### config.mk
export PLATFORM = asap7
export DESIGN_NAME = joy_port_latch
export DESIGN_NICKNAME = d
export VERILOG_FILES = /design/src/rtl/joy_pkg.sv /design/src/rtl/joy_filter.sv /design/src/rtl/joy_port_latch.sv
export SDC_FILE = /design/constraint.sdc
export NUM_CORES = 1
export LEC_CHECK = 0
export ABC_AREA = 1
export BUFFER_PORTS_ARGS = -buffer_cell BUFx2_ASAP7_75t_R
export CAP_MARGIN = 20
export CORE_MARGIN = 3
export CORE_UTILIZATION = 58
export CORNER = BC
export DETAILED_ROUTE_END_ITERATION = 7
export GPL_ROUTABILITY_DRIVEN = 0
export HOLD_SLACK_MARGIN = 15.0
export MAX_ROUTING_LAYER = M5
export PLACE_DENSITY = 0.78
export SLEW_MARGIN = 15
export SYNTH_ARGS = -nofsm -noshare
export SYNTH_HDL_FRONTEND = slang
export SYNTH_HIERARCHICAL = 1
export SYNTH_MINIMUM_KEEP_SIZE = 0
export SYNTH_SLANG_ARGS = --single-unit
### constraint.sdc
# times in ps, capacitances in fF
create_clock -name clk14 -period 310 [get_ports clk14]
set_clock_uncertainty 10 [all_clocks]
set_input_delay 15.5 -clock clk14 [delete_from_list [all_inputs] [get_ports clk14]]
set_output_delay 15.5 -clock clk14 [all_outputs]
set_load 0.5 [all_outputs]
### src/rtl/joy_pkg.sv
// Shared types and constants for the joystick port latch: the packed joystick word,
// the port offsets at 0x250..0x253 and the default filter parameters.
package joy_pkg;

    typedef struct packed {
        logic [1:0]  jtype;
        logic [11:0] status;
    } joy_state_t;

    localparam int JOY_W = 14;

    localparam logic [1:0] OFS_J1_LO = 2'd0;
    localparam logic [1:0] OFS_J1_HI = 2'd1;
    localparam logic [1:0] OFS_J2_LO = 2'd2;
    localparam logic [1:0] OFS_J2_HI = 2'd3;

    localparam int DEF_STABLE_CNT  = 16;
    localparam int DEF_SYNC_STAGES = 2;

    localparam joy_state_t JOY_RESET = '0;

    function automatic logic [7:0] joy_lo_byte(joy_state_t s);
        return s.status[7:0];
    endfunction

    // The high byte carries the type in the top two bits, then two zero bits,
    // then the upper status nibble.
    function automatic logic [7:0] joy_hi_byte(joy_state_t s);
        return {s.jtype, 2'b00, s.status[11:8]};
    endfunction

endpackage

### src/rtl/joy_filter.sv
// Brings one asynchronous joystick word into clk14 and accepts a new value only
// after it has been seen unchanged for STABLE_CNT consecutive clock samples.
module joy_filter
    import joy_pkg::*;
#(
    parameter int SYNC_STAGES = DEF_SYNC_STAGES,
    parameter int STABLE_CNT  = DEF_STABLE_CNT
) (
    input  logic       clk14,
    input  logic       reset,
    input  joy_state_t raw_i,
    output joy_state_t stable_o,
    output logic       chg_o
);

    localparam logic [7:0] CNT_LAST = 8'(STABLE_CNT - 1);

    joy_state_t [SYNC_STAGES-1:0] sync_q;
    joy_state_t                   sync_w;

    joy_state_t cand_q, cand_d;
    joy_state_t stable_q, stable_d;
    logic [7:0] cnt_q, cnt_d;

    always_ff @(posedge clk14 or posedge reset) begin
        if (reset) begin
            sync_q <= '0;
        end else begin
            sync_q <= {sync_q[SYNC_STAGES-2:0], raw_i};
        end
    end

    assign sync_w = sync_q[SYNC_STAGES-1];

    // Any difference from the candidate restarts the count; once the count
    // reaches its last value it saturates and the candidate is committed.
    always_comb begin
        cand_d   = cand_q;
        cnt_d    = cnt_q;
        stable_d = stable_q;
        if (sync_w != cand_q) begin
            cand_d = sync_w;
            cnt_d  = 8'd0;
        end else if (cnt_q < CNT_LAST) begin
            cnt_d = cnt_q + 8'd1;
        end else begin
            stable_d = cand_q;
        end
    end

    always_ff @(posedge clk14 or posedge reset) begin
        if (reset) begin
            cand_q   <= JOY_RESET;
            cnt_q    <= 8'd0;
            stable_q <= JOY_RESET;
        end else begin
            cand_q   <= cand_d;
            cnt_q    <= cnt_d;
            stable_q <= stable_d;
        end
    end

    assign stable_o = stable_q;
    assign chg_o    = (stable_d != stable_q);

endmodule

### src/rtl/joy_port_latch.sv
// ISA joystick port block at 0x250..0x253: filtered per-joystick state, a snapshot
// taken on each low-byte read so the high byte matches it, and sticky change flags.
module joy_port_latch
    import joy_pkg::*;
#(
    parameter int SYNC_STAGES = DEF_SYNC_STAGES,
    parameter int STABLE_CNT  = DEF_STABLE_CNT
) (
    input  logic        clk14,
    input  logic        reset,
    input  logic [11:0] status1,
    input  logic [1:0]  type1,
    input  logic [11:0] status2,
    input  logic [1:0]  type2,
    input  logic        rd_stb,
    input  logic [1:0]  rd_addr,
    output logic [7:0]  rd_data,
    output logic [1:0]  changed
);

    joy_state_t raw1_w, raw2_w;
    joy_state_t stable1_w, stable2_w;
    logic       chg1_w, chg2_w;

    joy_state_t snap1_q, snap1_d;
    joy_state_t snap2_q, snap2_d;
    logic [7:0] rd_data_q, rd_data_d;
    logic [1:0] changed_q, changed_d;

    assign raw1_w = '{jtype: type1, status: status1};
    assign raw2_w = '{jtype: type2, status: status2};

    joy_filter #(
        .SYNC_STAGES (SYNC_STAGES),
        .STABLE_CNT  (STABLE_CNT)
    ) u_filter1 (
        .clk14    (clk14),
        .reset    (reset),
        .raw_i    (raw1_w),
        .stable_o (stable1_w),
        .chg_o    (chg1_w)
    );

    joy_filter #(
        .SYNC_STAGES (SYNC_STAGES),
        .STABLE_CNT  (STABLE_CNT)
    ) u_filter2 (
        .clk14    (clk14),
        .reset    (reset),
        .raw_i    (raw2_w),
        .stable_o (stable2_w),
        .chg_o    (chg2_w)
    );

    // Reads use the registered stable values, so a commit on the same edge is
    // not yet visible; the flag set is applied after the clear so it wins.
    always_comb begin
        snap1_d   = snap1_q;
        snap2_d   = snap2_q;
        rd_data_d = rd_data_q;
        changed_d = changed_q;
        if (rd_stb) begin
            unique case (rd_addr)
                OFS_J1_LO: begin
                    snap1_d      = stable1_w;
                    rd_data_d    = joy_lo_byte(stable1_w);
                    changed_d[0] = 1'b0;
                end
                OFS_J1_HI: rd_data_d = joy_hi_byte(snap1_q);
                OFS_J2_LO: begin
                    snap2_d      = stable2_w;
                    rd_data_d    = joy_lo_byte(stable2_w);
                    changed_d[1] = 1'b0;
                end
                OFS_J2_HI: rd_data_d = joy_hi_byte(snap2_q);
                default:   rd_data_d = rd_data_q;
            endcase
        end
        if (chg1_w) changed_d[0] = 1'b1;
        if (chg2_w) changed_d[1] = 1'b1;
    end

    always_ff @(posedge clk14 or posedge reset) begin
        if (reset) begin
            snap1_q   <= JOY_RESET;
            snap2_q   <= JOY_RESET;
            rd_data_q <= 8'h00;
            changed_q <= 2'b00;
        end else begin
            snap1_q   <= snap1_d;
            snap2_q   <= snap2_d;
            rd_data_q <= rd_data_d;
            changed_q <= changed_d;
        end
    end

    assign rd_data = rd_data_q;
    assign changed = changed_q;

endmodule

==> key figures <==
STA
  – Final period utilization: 0.920
  – Highest clock rate: ~3.5 GHz
  – Setup Viol. Count Final: 0
  – Aggregate negative setup slack: 0 ps
  – Clock period minus final worst setup slack: around 290 ps
  – Worst Hold Slack: 19.9 ps
  – Slew Limit Fails: 0
  – Final hold violations: 0
  – Worst relative slew slack: 0.254
  – Setup repair after global routing missed its margin: no
  – Slew of the pin with the lowest slew margin: 239 ps

Pwr
  – Net switching component of the power: around 0.44 mW
  – Maximum vdd ir drop: 5.03 mV
  – Power density over the cells: 10600 nW/um2
  – Net Sw Frac: 0.305
  – Leakage: 63.2 nW
  – Proportion of power drawn by the clock network: 0.484
  – Internal power contribution: between 0.9 and 1 mW
  – Combinational power share: 0.126
  – Proportion of power drawn by flip-flops and latches: 0.389
  – Overall power after layout: approximately 1.4 mW

Layout
  – Final antenna diode count: 0
  – Final design area excluding fillers: ~140 um2
  – # nets final: around 1100
  – Final design utilization: 0.786
  – Layout overhead on the synthesized area: 31.3%
  – Fraction of layout instances using a drive strength above 1: 0.341

Worst setup path
  – Sum of buffers and inverters on the critical path: 1
  – Slowest cell on crit path: DFFASRHQNx1_ASAP7_75t_R
  – Family of cells with the greatest summed delay on the critical path: simple AND/OR/NAND/NOR gates
  – Type of origin of the critical path: flip-flop
  – Crit path largest cell delay: between 50 and 60 ps
  – Critical Path Source: u_filter1/cnt_q[0]
  – Crit-path most repeated cell: NAND2x1_ASAP7_75t_R
  – Endpoint type of the worst setup path: flip-flop
  – Cell Chain, Critical Path: NOR2x1 -> NAND2x1 -> OA21x2 -> INVx2 -> NAND2x1 -> OR3x1 -> NAND2x1 -> NOR2x1 -> NAND2x1 -> NOR2x1 -> NAND2x2 -> AO21x1
  – Kind of critical path: flip-flop to flip-flop
  – Critical register-to-register path startpoint: u_filter1/cnt_q[0]
  – Worst EP required: 347 ps
  – Crit path DAT: 322 ps
  – Biggest fanout along the worst timing path: 19

Die
  – Die Footprint: 373 um2
  – Die outline height: slightly below 20 um
  – I/O pin cnt: between 40 and 50
  – Num rows: 48
  – Initial core utilization: 0.598
  – Die boundary width: approximately 19 um
  – Area of the core: about 170 um2

CTS
  – H-Tree Depth: 4
  – Root Buffer Master: BUFx4_ASAP7_75t_R
  – Hold-fix buffers, CTS: between 150 and 200
  – Maximum clock insertion buffer count: 2
  – Clock slew seen by the registers of the worst setup and hold paths: 13 ps
  – Clock network latency to the later pin of the worst-skew pair: roughly 64 ps
  – Number of sinks on the clock net: 150
  – CTS tree: built
  – Number of post-CTS setup repair buffers: 0
  – CTS resizes: 0
  – Number of buffers created by CTS: 17

Yosys
  – Dominant cell type by area after synthesis: DFFASRHQNx1_ASAP7_75t_R
  – Post-synthesis instance total: between 600 and 700
  – Predominant post-synthesis flop cell: DFFASRHQNx1_ASAP7_75t_R
  – Synth top area cells: DFFASRHQNx1_ASAP7_75t_R, INVx1_ASAP7_75t_R, NAND2x1_ASAP7_75t_R
  – Count of different cell masters after synthesis: 37
  – YS warnings: 34
  – Area share of the largest cell type after synthesis: 0.552
  – Fraction of registers with async set or reset after synthesis: 1.00
  – Flip-flop and latch count after synthesis: 150
  – Share of the yosys chip area belonging to registers: 0.552
  – Mapped Avg Cell Area: between 0.15 and 0.2 um2
  – Synth Cell Area: a little over 100 um2

GRT
  – Via count of the first global-routing pass: roughly 6600
  – Remaining global-route overflow: 0
  – Pin count of the biggest net entering global routing: between 60 and 70
  – Wire length of the first global-routing pass: roughly 3300 um
  – Overall fraction of global-route tracks in use: 0.0871

Detailed routing
  – Number of search-and-repair iterations in the first detailed-routing pass: 4
  – Wire length on M2: around 750 um
  – Antenna Nets Post-Route: 0
  – Highest routing layer actually used: M5
  – Via density per instance: between 6 and 7
  – Via count of the routed design: 7158
  – WL final: around 2200 um
  – Routed wire length on M3: between 1000 and 1500 um
  – Drt drc: 0
  – Detailed-route wire length per cell: 1.88 um
  – M4 routed WL: about 260 um
  – DRT iter0 DRCs: 170

Place
  – Post-detail-place hpwl: ~1200 um
  – Placed Area: roughly 110 um2
  – Number of I/O port buffers: 42

Min path
  – Hold Path Origin: rd_addr[1]
  – Worst Hold Class: input pin to flip-flop

Run
  – # Max-Cap Violations: 0

Run status
  – Outcome: finished, final reports clean
-- cell usage after synthesis (6+ instances only) --
library cell / instances
OA21x2_ASAP7_75t_R: 7
NOR2x1_ASAP7_75t_R: 49
NOR3x1_ASAP7_75t_R: 10
AOI22x1_ASAP7_75t_R: 7
AO21x2_ASAP7_75t_R: 7
INVx1_ASAP7_75t_R: 143
AO21x1_ASAP7_75t_R: 9
NAND2x2_ASAP7_75t_R: 7
XNOR2x1_ASAP7_75t_R: 12
NOR2x2_ASAP7_75t_R: 7
OR3x1_ASAP7_75t_R: 6
XOR2x2_ASAP7_75t_R: 12
AOI21x1_ASAP7_75t_R: 34
NAND3x1_ASAP7_75t_R: 27
NAND2x1_ASAP7_75t_R: 62
DFFASRHQNx1_ASAP7_75t_R: 150
AND3x1_ASAP7_75t_R: 37
OAI21x1_ASAP7_75t_R: 7
-- registers in the layout, summed over array words and instances, names as in the netlist --
signal              count
u_filter1/cand_q       14
u_filter2/sync_q       28
snap1_q                 6
changed                 2
rd_data                 8
snap2_q                 6
u_filter2/cnt_q         8
u_filter1/cnt_q         8
u_filter2/cand_q       14
u_filter1/sync_q       28
u_filter2/stable_o     14
u_filter1/stable_o     14
-- final cells by class --
class	instances	area (um2)
Clock buffer	21	3.92
Clock inverter	11	1.50
Fill cell	658	36.9
Inverter	146	6.58
Multi-Input combinational cell	324	37.3
Sequential cell	150	56.9
Tap cell	96	2.80
Tie cell	150	6.56
Timing Repair Buffer	270	19.7
-- placed cells by master, fill, tap and decap left out, drive strengths merged --
master / instances
NAND2: 69
BUF: 291
AOI21: 34
AND2: 3
OR3: 6
XNOR2: 16
NOR3: 12
OA21: 7
DFFASRHQN: 150
NAND3: 29
INV: 155
CKINVDC: 2
AOI22: 7
AND4: 4
XOR2: 12
TIEHI: 150
NOR2: 56
AND3: 42
OR2: 1
OAI22: 1
AO21: 16
OA211: 2
OAI21: 7
-- cell families after synthesis --
| group | synth area share |
|---|---|
| buffers and inverters | 0.0846 |
| xor gates and xnor gates | 0.0453 |
| AOI/OAI and AO/OA | 0.0815 |
| DFF | 0.552 |
| other | 0.00127 |
| and+or+nand+nor | 0.235 |
-- layer usage --
metal,global-route usage,vias to the layer above
M7,-,-
M6,-,0
M5,0.0155,0
M4,0.0253,39
M3,0.140,554
M2,0.144,3952
M1,-,2613
-- final timing paths --
| check | to | slack, ps | cells past startpoint |
|---|---|---|---|
| setup / recovery | changed[0] | 25 | 12 |
| hold / removal | rd_data[0] | 20 | 7 |
| setup reg to reg | changed[0] | 25 | 12 |
| hold reg to reg | u_filter1/sync_q[21] | 20 | 1 |
| max in group asynchronous | u_filter2/stable_o[10] | 195 | 6 |
| min in group asynchronous | rd_data[2] | 22 | 7 |
-- tightest hold or removal path, cell delays in order --
cell and delay [ps]:
BUFx2_ASAP7_75t_R 10, BUFx2_ASAP7_75t_R 11, BUFx2_ASAP7_75t_R 22, INVx1_ASAP7_75t_R 15, OA21x2_ASAP7_75t_R 15, NOR2x1_ASAP7_75t_R 8
OAI21x1_ASAP7_75t_R 7
-- power by group through the flow --
| stage | Sequential [mW] | Clock [mW] | Combinational, mW |
|---|---|---|---|
| 3_3_place_gp | 0.567 | 0 | 0.112 |
| 2_1_floorplan | 0.565 | 0 | 0.0994 |
| 6_report | 0.558 | 0.694 | 0.181 |
| 5_1_grt | 0.559 | 0.717 | 0.190 |
| 4_1_cts | 0.557 | 0.686 | 0.164 |
| 3_5_place_dp | 0.568 | 0 | 0.114 |
-- metrics by stage --
stage,setup slack [ps],std cells
2_1_floorplan,56.2,786
3_3_place_gp,43.6,912
3_5_place_dp,39.8,912
4_1_cts,32.3,1136
5_1_grt,18.8,1168
6_report,24.9,1168
Note: power is estimated with default switching activity, not from simulation.
